**config.mk**
```make
export PLATFORM = asap7
export DESIGN_NAME = mmio_uart_tx_flat
export DESIGN_NICKNAME = d
export VERILOG_FILES = /design/src/rtl/mmio_uart_tx_pkg.sv /design/src/rtl/mmio_uart_tx_if.sv /design/src/rtl/mmio_uart_tx_sync_fifo.sv /design/src/rtl/mmio_uart_tx.sv /design/src/flat_wrapper.sv
export SDC_FILE = /design/constraint.sdc
export NUM_CORES = 1
export LEC_CHECK = 0
export ABC_CLOCK_PERIOD_IN_PS = 335
export BUFFER_PORTS_ARGS = -buffer_cell BUFx2_ASAP7_75t_R
export CELL_PAD_IN_SITES_DETAIL_PLACEMENT = 1
export CELL_PAD_IN_SITES_GLOBAL_PLACEMENT = 2
export CORE_UTILIZATION = 30
export CORNER = TC
export CTS_BUF_LIST = BUFx4_ASAP7_75t_R
export CTS_CLUSTER_SIZE = 40
export DETAILED_ROUTE_END_ITERATION = 16
export PLACE_DENSITY = 0.71
export SLEW_MARGIN = 20
export SYNTH_ARGS = -nofsm -noshare
export SYNTH_HDL_FRONTEND = slang
export SYNTH_SLANG_ARGS = --single-unit
```
**constraint.sdc**
```tcl
# times in ps, capacitances in fF
create_clock -name clock -period 335 [get_ports clock]
set_clock_uncertainty 15 [all_clocks]
set_input_delay 50.25 -clock clock [delete_from_list [all_inputs] [get_ports clock]]
set_output_delay 50.25 -clock clock [all_outputs]
set_load 1 [all_outputs]
```
**src/rtl/mmio_uart_tx_pkg.sv**
```systemverilog
// Shared types for the MMIO UART transmitter: hart store-request format,
// register offsets, STATUS layout and TX FSM state encoding.
package mmio_uart_tx_pkg;

  localparam int unsigned XLEN = 32;

  typedef enum logic [1:0] {
    WIDTH_BYTE = 2'd0,
    WIDTH_HALF = 2'd1,
    WIDTH_WORD = 2'd2
  } write_width_t;

  typedef struct packed {
    logic [XLEN-1:0] addr;
    logic [XLEN-1:0] value;
    write_width_t    width;
    logic            enable;
  } mem_write_control_t;

  typedef enum logic [1:0] {
    IDLE  = 2'd0,
    START = 2'd1,
    DATA  = 2'd2,
    STOP  = 2'd3
  } uart_tx_state_t;

  localparam logic [XLEN-1:0] UART_TXDATA_OFFSET = 32'd0;
  localparam logic [XLEN-1:0] UART_STATUS_OFFSET = 32'd4;

  localparam int unsigned STATUS_FULL_BIT  = 0;
  localparam int unsigned STATUS_EMPTY_BIT = 1;
  localparam int unsigned STATUS_BUSY_BIT  = 2;
  localparam int unsigned STATUS_COUNT_LSB = 8;

  function automatic logic [XLEN-1:0] build_status(input logic [7:0] count,
                                                   input logic       busy,
                                                   input logic       empty,
                                                   input logic       full);
    logic [XLEN-1:0] s;
    s = '0;
    s[STATUS_COUNT_LSB +: 8] = count;
    s[STATUS_BUSY_BIT]       = busy;
    s[STATUS_EMPTY_BIT]      = empty;
    s[STATUS_FULL_BIT]       = full;
    return s;
  endfunction

endpackage

```
**src/rtl/mmio_uart_tx_if.sv**
```systemverilog
// Hart-side MMIO bus bundle: store request in, completion and read data out.
interface mmio_uart_tx_if;
  import mmio_uart_tx_pkg::*;

  mem_write_control_t memory_mapped_io_control;
  logic               memory_mapped_io_write_complete;
  logic [XLEN-1:0]    memory_mapped_io_r_data;

  modport master (
    output memory_mapped_io_control,
    input  memory_mapped_io_write_complete,
    input  memory_mapped_io_r_data
  );

  modport slave (
    input  memory_mapped_io_control,
    output memory_mapped_io_write_complete,
    output memory_mapped_io_r_data
  );
endinterface

```
**src/rtl/mmio_uart_tx_sync_fifo.sv**
```systemverilog
// Synchronous FIFO with registered occupancy count; full/empty derive from
// the count only, so a same-cycle pop never frees space for a push.
module sync_fifo #(
  parameter int unsigned WIDTH = 8,
  parameter int unsigned DEPTH = 8
) (
  input  logic                   clock,
  input  logic                   reset,
  input  logic                   push,
  input  logic                   pop,
  input  logic [WIDTH-1:0]       wdata,
  output logic [WIDTH-1:0]       rdata,
  output logic                   full,
  output logic                   empty,
  output logic [$clog2(DEPTH):0] count
);
  localparam int unsigned PTR_W = $clog2(DEPTH);
  localparam int unsigned CNT_W = PTR_W + 1;

  logic [WIDTH-1:0] mem [DEPTH];
  logic [PTR_W-1:0] wr_ptr;
  logic [PTR_W-1:0] rd_ptr;
  logic [CNT_W-1:0] count_q;
  logic             do_push;
  logic             do_pop;

  assign full    = (count_q == CNT_W'(DEPTH));
  assign empty   = (count_q == '0);
  assign count   = count_q;
  assign rdata   = mem[rd_ptr];
  assign do_push = push && !full;
  assign do_pop  = pop && !empty;

  always_ff @(posedge clock) begin
    if (do_push) mem[wr_ptr] <= wdata;
  end

  always_ff @(posedge clock) begin
    if (reset) begin
      wr_ptr  <= '0;
      rd_ptr  <= '0;
      count_q <= '0;
    end else begin
      if (do_push) wr_ptr <= wr_ptr + PTR_W'(1);
      if (do_pop)  rd_ptr <= rd_ptr + PTR_W'(1);
      case ({do_push, do_pop})
        2'b10:   count_q <= count_q + CNT_W'(1);
        2'b01:   count_q <= count_q - CNT_W'(1);
        default: count_q <= count_q;
      endcase
    end
  end
endmodule

```
**src/rtl/mmio_uart_tx.sv**
```systemverilog
// Memory-mapped 8N1 UART transmitter: stores to TXDATA queue bytes, STATUS
// reports FIFO occupancy and busy; back-pressure via write_complete.
module mmio_uart_tx
  import mmio_uart_tx_pkg::*;
#(
  parameter logic [XLEN-1:0] BASE_ADDR    = 32'hFFFF_0000,
  parameter int unsigned     CLKS_PER_BIT = 434,
  parameter int unsigned     FIFO_DEPTH   = 8
) (
  input  logic           clock,
  input  logic           reset,
  mmio_uart_tx_if.slave  mmio,
  output logic           uart_tx
);
  localparam int unsigned BAUD_W = $clog2(CLKS_PER_BIT);
  localparam int unsigned CNT_W  = $clog2(FIFO_DEPTH) + 1;
  localparam logic [BAUD_W-1:0] BAUD_LOAD   = BAUD_W'(CLKS_PER_BIT - 1);
  localparam logic [XLEN-1:0]   TXDATA_ADDR = BASE_ADDR + UART_TXDATA_OFFSET;
  localparam logic [XLEN-1:0]   STATUS_ADDR = BASE_ADDR + UART_STATUS_OFFSET;

  logic             hit;
  logic             push;
  logic             pop;
  logic             fifo_full;
  logic             fifo_empty;
  logic [CNT_W-1:0] fifo_count;
  logic [7:0]       fifo_rdata;
  logic             busy;
  logic             unused_ctrl;

  uart_tx_state_t   state_q, state_d;
  logic [BAUD_W-1:0] baud_q, baud_d;
  logic [2:0]       bit_q, bit_d;
  logic [7:0]       shift_q, shift_d;

  assign hit  = mmio.memory_mapped_io_control.enable &&
                (mmio.memory_mapped_io_control.addr == TXDATA_ADDR);
  assign push = hit && !fifo_full;
  assign busy = (state_q != IDLE);

  assign mmio.memory_mapped_io_write_complete = !(hit && fifo_full);
  assign mmio.memory_mapped_io_r_data =
    (mmio.memory_mapped_io_control.addr == STATUS_ADDR)
      ? build_status(8'(fifo_count), busy, fifo_empty, fifo_full)
      : '0;

  // Only the low byte of a store is transmitted; width is irrelevant here.
  assign unused_ctrl = ^{mmio.memory_mapped_io_control.value[XLEN-1:8],
                         mmio.memory_mapped_io_control.width};

  sync_fifo #(
    .WIDTH (8),
    .DEPTH (FIFO_DEPTH)
  ) u_fifo (
    .clock (clock),
    .reset (reset),
    .push  (push),
    .pop   (pop),
    .wdata (mmio.memory_mapped_io_control.value[7:0]),
    .rdata (fifo_rdata),
    .full  (fifo_full),
    .empty (fifo_empty),
    .count (fifo_count)
  );

  always_ff @(posedge clock) begin
    if (reset) begin
      state_q <= IDLE;
      baud_q  <= '0;
      bit_q   <= '0;
      shift_q <= '0;
    end else begin
      state_q <= state_d;
      baud_q  <= baud_d;
      bit_q   <= bit_d;
      shift_q <= shift_d;
    end
  end

  always_comb begin
    state_d = state_q;
    baud_d  = baud_q;
    bit_d   = bit_q;
    shift_d = shift_q;
    pop     = 1'b0;
    uart_tx = 1'b1;
    case (state_q)
      IDLE: begin
        if (!fifo_empty) begin
          pop     = 1'b1;
          shift_d = fifo_rdata;
          baud_d  = BAUD_LOAD;
          state_d = START;
        end
      end
      START: begin
        uart_tx = 1'b0;
        if (baud_q == '0) begin
          baud_d  = BAUD_LOAD;
          bit_d   = '0;
          state_d = DATA;
        end else begin
          baud_d = baud_q - BAUD_W'(1);
        end
      end
      DATA: begin
        uart_tx = shift_q[0];
        if (baud_q == '0) begin
          baud_d  = BAUD_LOAD;
          shift_d = shift_q >> 1;
          if (bit_q == 3'd7) state_d = STOP;
          else               bit_d   = bit_q + 3'd1;
        end else begin
          baud_d = baud_q - BAUD_W'(1);
        end
      end
      STOP: begin
        // Chaining straight into START keeps back-to-back frames gapless.
        if (baud_q == '0) begin
          if (!fifo_empty) begin
            pop     = 1'b1;
            shift_d = fifo_rdata;
            baud_d  = BAUD_LOAD;
            state_d = START;
          end else begin
            state_d = IDLE;
          end
        end else begin
          baud_d = baud_q - BAUD_W'(1);
        end
      end
      default: state_d = IDLE;
    endcase
  end
endmodule

```
**src/flat_wrapper.sv**
```systemverilog
// flat-port wrapper written by rule: the top's interface ports become plain ports
module mmio_uart_tx_flat import mmio_uart_tx_pkg::*;
#(
  parameter logic [XLEN-1:0] BASE_ADDR    = 32'hFFFF_0000,
  parameter int unsigned     CLKS_PER_BIT = 434,
  parameter int unsigned     FIFO_DEPTH   = 8
)
  (clock, reset, uart_tx, mmio_memory_mapped_io_control, mmio_memory_mapped_io_write_complete, mmio_memory_mapped_io_r_data);
  mmio_uart_tx_if mmio_i ();
  input  logic clock;
  input  logic reset;
  output logic uart_tx;
  input wire logic [$bits(mmio_i.memory_mapped_io_control)-1:0] mmio_memory_mapped_io_control;
  output wire logic [$bits(mmio_i.memory_mapped_io_write_complete)-1:0] mmio_memory_mapped_io_write_complete;
  output wire logic [$bits(mmio_i.memory_mapped_io_r_data)-1:0] mmio_memory_mapped_io_r_data;
  assign mmio_i.memory_mapped_io_control = mmio_memory_mapped_io_control;
  assign mmio_memory_mapped_io_write_complete = mmio_i.memory_mapped_io_write_complete;
  assign mmio_memory_mapped_io_r_data = mmio_i.memory_mapped_io_r_data;
  mmio_uart_tx #(.BASE_ADDR(BASE_ADDR), .CLKS_PER_BIT(CLKS_PER_BIT), .FIFO_DEPTH(FIFO_DEPTH)) u_core (.clock(clock), .reset(reset), .mmio(mmio_i), .uart_tx(uart_tx));
endmodule
```
==> reports/results.txt, run 1 <==
WP buf/inv: 2
delay-heaviest family, CP: simple AND/OR/NAND/NOR gates
final core occ: 35.30%
most common cell after layout, fill and taps aside: DFFHQNx1
status: finished clean
Adder-Cell Fraction of Synth Area: 0.2659%
initial detailed-routing violation count: 46
Hold Startpoint: reset
Slew HR: 64.86%
overall power: 1.167 mW
P&R area growth vs syn: 14.70%
DRT Pass-1 Iters: 2
Reg clk slew, reported paths: 32 ps
commonest cells after routing, fill and taps aside: DFFHQNx1, NAND2x1, AO21x1
crit-path cells: AND3x2, AO211x2, OR5x1, BUFx3, AND2x4, FAx1, OR4x1, BUFx3, NAND2x1, AO21x1
Initial Utilization: 30.78%
CORE AREA: 249.5 um2
top_reg_cell synth: DFFHQNx1
Worst VDD drop: 6.412 mV
Leak: 91.53 nW
Total Routing Usage GR: 6.471%
main combinational cell family by area after synthesis: simple AND/OR/NAND/NOR gates
Most common cell on crit path: BUFx3
period utilization: 97.51%
GRT Residual Overflow: 0
simple-gate share of the synthesized area: 26.24%
die area: 323.9 um2
CTS tree: done
post-route antenna net violation count: 0
Hold Violations, Final: 0
Critical path origin: u_core.u_fifo.count[0]
WS Path Type: flip-flop to flip-flop
Worst-Skew Late Latency: 70 ps
DRC Markers: 0
Seq/Total Area, Yosys: 37.60%
post-DP HPWL: 1.223 mm
Vias: 5451
Async S/R FF share, synth: 0%
Avg Vias per Cell: 6.688
Port Buffers: 51
Routed WL: 1.693 mm
syn_area_per_cell: 0.1257 um2
worst path arrival time: 372 ps
required time worst endpoint: 381 ps
first-pass GRT wire length: 2.684 mm
setup slack after layout: 8.344 ps
slowest stage delay, CP: 60 ps
Ys Warns: 1
DP Worst Slack: -35.04 ps
CTS Buf Count: 9
CP max FO: 2
Slew @ Worst Pin: 112.5 ps
compound-cell area share of the yosys netlist: 24.93%
achievable frequency: 3061 MHz
RSZ-0062 raised after global routing: yes
Finish-stage setup viols: 0
share of cells above drive strength 1: 42.92%
Max H-tree Level: 3
Final nets: 764
Finished Layout Cells: 815
DR WL/cell: 2.077 um
Post-Synthesis Cell Area: 76.78 um2
Setup TNS Final: 0 ps
routability cong.: 0.5296
Unique masters post-synth: 32
XOR/XNOR Fraction of Synth Area: 1.253%
Mapped Cells: 611
IO Count: 103
num rows: 58
Final Max Tran Viols: 0
# placed instances: 785
post-route design area: 88.06 um2
sinks on the clock net: 99
CP Launch Type: flip-flop
antenna cell count: 0
Yosys reg bits: 99
CP max stage cell: DFFHQNx1
element type at the critical path end: flip-flop
vias in the first global route: 5528
Die Span Y: 18.00 um
class of the worst hold path: input port to flip-flop
Placed Area: 84.64 um2
fin crit period: 326.7 ps
pin count of the biggest net entering global routing: 29
worst-case clock buffer depth: 2
pwr dens: 13250 nW/um2
max cap viols: 0
root buffer cell: BUFx4
reg2reg start: u_core.u_fifo.count[0]
final hold slack: 5.768 ps
Die W: 18.00 um
-- where the power goes --
group	total (mW)	internal (mW)	leakage [nW]	switching, mW
Sequential	0.444	0.421	21.4	0.0232
Clock	0.204	0.0674	2.07	0.137
Combinational	0.519	0.229	68.1	0.291
Total	1.17	0.717	91.5	0.450
-- worst paths after layout --
kind	endpoint	slack [ps]	cells after the start
worst min-delay path	u_core.baud_q[6]	6	3
worst min register to register	u_core.u_fifo.mem[3][6]	36	1
worst max-delay path	u_core.u_fifo.count[2]	8	10
worst max register to register	u_core.u_fifo.count[2]	8	10
-- worst reg2reg max path, stage by stage (launching register included) --
cell and delay [ps]:
DFFHQNx1 60, AND3x2 34, AO211x2 28, OR5x1 25, BUFx3 22, AND2x4 20, FAx1 20, OR4x1 45
BUFx3 22, NAND2x1 9, AO21x1 19
-- synth_stat cells, drive strengths merged, types with 5 or more instances --
cell type	number	area [um2]
BUF	69	6.138
OA21	65	6.634
OA211	12	1.400
OR4	11	1.123
AND4	7	0.7144
NAND2	85	7.436
AND2	59	5.161
AO21	71	6.211
INV	29	1.268
OAI21	14	1.633
NOR2	7	0.6124
AND3	19	1.662
AOI21	12	1.400
OR2	7	0.6124
XNOR2	5	0.8019
DFFHQN	99	28.87
OR5	7	0.8165
OA222	7	1.225
OR3	13	1.137
-- cells by family (layout without fill, tap and decap cells) --
| family | after synthesis | after routing |
|---|---|---|
| and+or+nand+nor | 221 | 221 |
| DFF | 99 | 99 |
| other | 1 | 25 |
| buffers and inverters | 98 | 162 |
| AOI/OAI and AO/OA | 185 | 185 |
| adders and majority gates | 1 | 1 |
| xor gates and xnor gates | 6 | 6 |
-- timing repair --
| item | 4_1_cts | 5_1_grt |
|---|---|---|
| setup buffers | 2 | 5 |
| gates resized for setup | 0 | 4 |
| endpoints found under the setup margin | 1 | 28 |
| hold endpoints to repair | 64 | 0 |
| pin swaps | 2 | 5 |
| cloned | 0 | 0 |
| hold buffers | 8 | 0 |
-- area by class of cell --
cell class,count,area (um2)
Fill cell,1455,161.4
Multi-Input combinational cell,413,41.25
Clock inverter,6,1.108
Clock buffer,10,1.021
Sequential cell,99,28.87
Inverter,29,1.268
Tie cell,25,1.094
Timing Repair Buffer,117,10.07
Tap cell,116,3.383
-- flip-flops by register name (all words and copies together), names as in the netlist, named ones only --
| signal | count |
|---|---|
| u_core.state_q | 2 |
| u_core.bit_q | 3 |
| u_core.baud_q | 9 |
| u_core.shift_q | 8 |
| u_core.u_fifo.count | 4 |
| u_core.u_fifo.mem | 64 |
| u_core.u_fifo.wr_ptr | 3 |
| u_core.u_fifo.rd_ptr | 3 |
-- per-layer routing --
metal	vias up	routed length, um	GRT usage, %
M2	2998	689	13.91
M3	180	852	13.75
M7	-	0	0
M1	2199	-	-
M4	74	76	1.692
M6	0	0	0
M5	0	76	2.048
(Power assumes the default switching activity.)
==> run 2: changes to the inputs <==
- BUFFER_PORTS_ARGS: -buffer_cell BUFx2_ASAP7_75t_R -> default
- CTS_BUF_LIST: BUFx4_ASAP7_75t_R -> default
- DONT_BUFFER_PORTS: default -> 1
- PLACE_DENSITY: 0.71 -> 0.65
==> reports/results.txt, run 2 (same netlist as run 1, synthesis figures left out) <==
Die W: 18.00 um (unchanged)
area of the multi-input gates: 41.25 um2 (unchanged)
pwr dens: 14070 nW/um2 (+6.2%)
post-route antenna net violation count: 0 (unchanged)
max reg flops: 64 (unchanged)
CORE AREA: 249.5 um2 (unchanged)
WS Path Type: flip-flop to flip-flop
period utilization: 98.39% (+0.88 points)
die area: 323.9 um2 (unchanged)
Leak: 90.13 nW (-1.5%)
Worst-Skew Late Latency: 70 ps (about the same)
DRT Pass-1 Iters: 3 (+1)
fillcell total: 1419 (-2.5%)
worst path arrival time: 373 ps (about the same)
initial detailed-routing violation count: 75 (+63%)
fin crit period: 329.6 ps (+2.940 ps)
Die Span Y: 18.00 um (unchanged)
Total Routing Usage GR: 6.317% (-0.15 points)
CP max FO: 8 (+6)
vias in the first global route: 5369 (-2.9%)
overall power: 1.220 mW (+4.5%)
DR WL/cell: 2.161 um (+4.0%)
largest registers: u_core.u_fifo.mem: 64 flops, u_core.baud_q: 9 flops, u_core.shift_q: 8 flops
crit-path cells: AND3x2, AO211x2, OR5x1, BUFx3, OR4x1, BUFx6f, NAND2x1, OA21x2
# placed instances: 730 (-7.0%)
Worst VDD drop: 6.390 mV (-0.34%)
Final nets: 744 (-2.6%)
delay-heaviest family, CP: simple AND/OR/NAND/NOR gates
Final Max Tran Viols: 0 (unchanged)
Max H-tree Level: 3 (unchanged)
WP buf/inv: 2 (unchanged)
DRC Markers: 0 (unchanged)
CTS tree: done
Hold Violations, Final: 0 (unchanged)
setup slack after layout: 5.405 ps (-2.940 ps)
Slew @ Worst Pin: 146.4 ps (+33.96 ps)
root buffer cell: BUFx4
commonest cells after routing, fill and taps aside: DFFHQNx1, NAND2x1, AO21x1
first-pass GRT wire length: 2.612 mm (-2.7%)
pin count of the biggest net entering global routing: 29 (unchanged)
element type at the critical path end: flip-flop
RSZ-0062 raised after global routing: yes
CTS Buf Count: 9 (unchanged)
Finished Layout Cells: 795 (-2.5%)
most common cell after layout, fill and taps aside: DFFHQNx1
Reg area: 28.87 um2 (unchanged)
Routed WL: 1.718 mm (+1.5%)
Reg clk slew, reported paths: 33 ps (about the same)
worst-case clock buffer depth: 2 (unchanged)
Avg Vias per Cell: 6.751 (+0.94%)
Port Buffers: 0 (-100%)
required time worst endpoint: 378 ps (-2 ps)
status: finished clean
Largest Register: u_core.u_fifo.mem
achievable frequency: 3034 MHz (-0.89%)
DP Worst Slack: -16.22 ps (+18.82 ps)
num rows: 58 (unchanged)
Slew HR: 54.25% (-11 points)
Vias: 5367 (-1.5%)
max cap viols: 0 (unchanged)
slowest stage delay, CP: 59 ps (about the same)
Initial Utilization: 30.78% (unchanged)
Finish-stage setup viols: 0 (unchanged)
share of cells above drive strength 1: 41.53% (-1.4 points)
post-DP HPWL: 1.186 mm (-3.0%)
class of the worst hold path: input port to flip-flop
GRT Residual Overflow: 0 (unchanged)
IO Count: 103 (unchanged)
CP Launch Type: flip-flop
routability cong.: 0.5286 (-0.19%)
CP max stage cell: DFFHQNx1
antenna cell count: 0 (unchanged)
sinks on the clock net: 99 (unchanged)
P&R area growth vs syn: 12.93%
[run 2: changes by cell type in the layout (fill, tap and decap cells not counted), sizes merged]
cell  previous run  this run
BUF            127       108
INV             33        32
[run 2: area by class of cell]
type                    count  area share (%)
clock buffers              11           1.648
clock inverters             5           1.143
inverters                  29           1.463
multi-input cells         413           47.57
flip-flops and latches     99           33.29
well taps                 116           3.901
tie cells                  25           1.261
repair buffers             97           9.719
[run 2: metrics by stage]
step,setup TNS [ps],hold slack [ps],instance area (um2),utilization [%]
after floorplan,-114.6,35.28,78.94,-
after CTS,-0.3871,-10.30,86.26,34.58
after global placement,-340.5,33.69,80.51,32.27
final,0,2.135,86.71,34.76
after detailed placement,-414.9,33.35,80.51,32.27
after global routing,-19.24,-0.3172,86.71,34.76
[run 2: routing by layer]
| layer | track usage [%] | vias up | wire [um] |
|---|---|---|---|
| M1 | - | 2159 | - |
| M2 | 14.09 | 2993 | 730 |
| M3 | 13.00 | 153 | 844 |
| M4 | 1.752 | 62 | 67 |
| M5 | 1.886 | 0 | 75 |
| M6 | 0 | 0 | 0 |
| M7 | 0 | - | 0 |
[run 2: worst paths after layout]
check             depth (start not counted)                       to                    start  slack [ps]
hold reg to reg                           1  u_core.u_fifo.mem[3][6]  u_core.u_fifo.mem[3][6]          36
hold / removal                            4        u_core.shift_q[0]                    reset           2
setup / recovery                          8  u_core.u_fifo.mem[6][5]   u_core.u_fifo.count[2]           5
setup reg to reg                          8  u_core.u_fifo.mem[6][5]   u_core.u_fifo.count[2]           5
[run 2: worst min-delay path, delay by kind of cell]
kind | cells | cell delay, ps
buf+inv | 2 | 33
compound gates | 2 | 17
[run 2: report_power, final]
part	switching, mW	total [mW]	leakage, nW	internal, mW
Sequential	0.0235	0.444	21.4	0.421
Combinational	0.296	0.545	66.1	0.249
Clock	0.137	0.231	2.65	0.0933
[run 2: repair_timing]
item / in CTS / in global routing
hold endpoints to repair: 76 / 5
gates resized for setup: 1 / 3
pin swaps: 1 / 3
endpoints found under the setup margin: 5 / 28
cloned: 0 / 1
setup buffers: 2 / 2
hold buffers: 43 / 2
==> run 3: changes to the inputs <==
- CELL_PAD_IN_SITES_GLOBAL_PLACEMENT: 2 -> 1
- PLACE_DENSITY: 0.65 -> 0.56
- SYNTH_HIERARCHICAL: default -> 1
- SYNTH_MINIMUM_KEEP_SIZE: default -> 0
==> reports/results.txt, run 3 <==
root buffer cell: BUFx4
max cap viols: 0 (unchanged)
die area: 332.7 um2 (+2.7%)
failing checks: setup timing
reg2reg start: u_core/u_fifo/count[2]
first-pass GRT wire length: 2.693 mm (+3.1%)
worst path arrival time: 402 ps (+29 ps)
Final Max Tran Viols: 0 (unchanged)
Hold Violations, Final: 0 (unchanged)
Post-Synthesis Cell Area: 79.13 um2 (+3.1%)
most common cell after layout, fill and taps aside: DFFHQNx1
Slew @ Worst Pin: 106.3 ps (-40.07 ps)
top_reg_cell synth: DFFHQNx1
IO Count: 103 (unchanged)
CTS Buf Count: 9 (unchanged)
initial detailed-routing violation count: 99 (+32%)
routability cong.: 0.5417 (+2.5%)
Hold Startpoint: reset
sinks on the clock net: 99 (unchanged)
CP Launch Type: flip-flop
post-route antenna net violation count: 0 (unchanged)
post-route design area: 87.13 um2 (+0.49%)
P&R area growth vs syn: 10.12%
Largest Register: u_core/u_fifo/mem
vias in the first global route: 5235 (-2.5%)
Async S/R FF share, synth: 0% (unchanged)
sw frac: 24.43% (-13 points)
Routed WL: 1.710 mm (-0.47%)
overall power: 0.5903 mW (-52%)
Initial Utilization: 30.66% (-0.12 points)
achievable frequency: 2877 MHz (-5.2%)
max reg flops: 64 (unchanged)
post-synth top area share: 36.48% (-1.1 points)
Worst-Skew Late Latency: 70 ps (about the same)
Seq/Total Area, Yosys: 36.48% (-1.1 points)
Final nets: 738 (-0.81%)
Vias: 5433 (+1.2%)
largest registers: u_core/u_fifo/mem: 64 flops, u_core/baud_q: 9 flops, u_core/shift_q: 8 flops
post-DP HPWL: 1.227 mm (+3.4%)
setup slack after layout: -12.60 ps (-18.01 ps)
WS Path Type: flip-flop to flip-flop
Finish-stage setup viols: 22 (+22)
share of cells above drive strength 1: 32.99% (-8.5 points)
period utilization: 103.8% (+5.4 points)
fin crit period: 347.6 ps (+18.01 ps)
Comb power frac: 2.4% (-42 points)
DRT Pass-1 Iters: 2 (-1)
RSZ-0062 raised after global routing: yes
count leader, synth: DFFHQNx1
Finished Layout Cells: 791 (-0.50%)
CORE AREA: 258.1 um2 (+3.4%)
element type at the critical path end: flip-flop
Total Routing Usage GR: 6.174% (-0.14 points)
worst-case clock buffer depth: 2 (unchanged)
Avg Vias per Cell: 6.869 (+1.7%)
status: finished with violations
Worst VDD drop: 2.320 mV (-64%)
Port Buffers: 0 (unchanged)
CTS tree: done
commonest cells after routing, fill and taps aside: DFFHQNx1, AO21x1, INVx1
share of power burned in registers: 58.7% (+22 points)
pwr dens: 6775 nW/um2 (-52%)
antenna cell count: 0 (unchanged)
syn_area_per_cell: 0.1274 um2 (+1.4%)
GRT Residual Overflow: 0 (unchanged)
Yosys reg bits: 99 (unchanged)
P_int: 0.4460 mW (-42%)
CP max FO: 3 (-5)
fillcell total: 1465 (+3.2%)
Leak: 94.07 nW (+4.4%)
num rows: 59 (+1.7%)
Max H-tree Level: 3 (unchanged)
Die W: 18.24 um (+1.4%)
NetSw: 0.1442 mW (-68%)
required time worst endpoint: 389 ps (+11 ps)
area of the multi-input gates: 41.52 um2 (+0.67%)
Placed Area: 81.55 um2 (+1.3%)
Slew HR: 66.77% (+13 points)
Critical path origin: u_core/u_fifo/count[2]
clock share of power: 38.9% (+20 points)
Unique masters post-synth: 40 (+25%)
pin count of the biggest net entering global routing: 65 (+120%)
Mapped Cells: 621 (+1.6%)
# placed instances: 744 (+1.9%)
class of the worst hold path: input port to flip-flop
Reg area: 28.88 um2 (about the same)
final hold slack: 8.475 ps (+6.340 ps)
Ys Warns: 34 (+33)
DR WL/cell: 2.162 um (about the same)
dominant cell type by area after synthesis: DFFHQNx1
DRC Markers: 0 (unchanged)
Reg clk slew, reported paths: 31 ps (-2 ps)
Post-synth top cells: DFFHQNx1, AO21x1, INVx1, NAND2x1, OA211x2
Die Span Y: 18.24 um (+1.4%)
top cells by area, synth: DFFHQNx1, OA211x2, AO21x1
## run 3: cell types whose count changed after synthesis, sizes merged, moves of 8 or more
cell	change
OA21	-57
OA211	+37
AOI21	+35
INV	+32
NAND2	-32
AND2	-24
AND3	+24
OR3	+11
OAI21	-10
AOI211	+8
## run 3: kinds of logic after synthesis
family	Yosys count	share of synthesized area (%)
other	1	0.05528
AO/OA/AOI/OAI	200	27.68
buffers and inverters	124	11.55
adder cells (fa/ha/maj)	2	0.4238
XOR/XNOR	5	1.013
AND/OR/NAND/NOR	190	22.79
flip-flops	99	36.48
## run 3: worst paths after layout
check,endpoint,slack [ps],cells after the start
min,u_core/baud_q[6],8,2
max,u_core/u_fifo/count[2],-13,11
max reg2reg,u_core/u_fifo/count[2],-13,11
min reg2reg,u_core/shift_q[1],41,1
## run 3: critical path, stage by stage, from the launching register on
cell	delay, ps
DFFHQNx1	61
AND3x1	24
AND2x2	25
INVx2	9
AND5x2	34
OAI21x1	14
OA211x2	42
FAx1	27
INVx1	12
OA211x2	38
AO22x2	27
AO21x1	20
## run 3: per-stage QoR
step | setup TNS (ps) | util [%] | setup slack (ps)
2_1_floorplan | -1144 | - | -80.00
3_3_place_gp | -2816 | 31.60 | -65.10
3_5_place_dp | -3022 | 31.60 | -69.70
4_1_cts | -83.75 | 33.36 | -18.29
5_1_grt | -468.8 | 33.76 | -22.62
6_report | -54.46 | 33.76 | -12.60
## run 3: metal layers
metal,track usage [%],vias up,routed length (um)
M7,0,-,0
M6,0,0,0
M5,1.809,0,58
M4,1.752,54,95
M3,12.67,191,851
M2,13.75,2994,705
M1,-,2194,-
## run 3: cell type report
class	count	share of cell area [%]
tap	118	3.949
sequential	99	33.15
inverter	61	3.096
multi-input combinational	398	47.66
clock buffer	12	1.774
timing repair buffer	74	8.099
clock inverter	4	1.021
tie	25	1.255
## run 3: repair_timing
item / CTS / global route
cloned: 4 / 0
hold buffers: 17 / 0
endpoints found under the hold margin: 87 / 0
setup buffers: 3 / 7
resized for setup: 5 / 9
endpoints found under the setup margin: 53 / 72
pin swaps: 24 / 14
## run 3: power by group through the flow
stage / Sequential (mW) / Clock (mW) / Combinational [mW]
floorplan: 0.362 / 0 / 0.0111
CTS: 0.346 / 0.233 / 0.0141
global route: 0.346 / 0.244 / 0.0153
finish: 0.346 / 0.230 / 0.0141
detailed placement: 0.362 / 0 / 0.00534
global placement: 0.362 / 0 / 0.00533
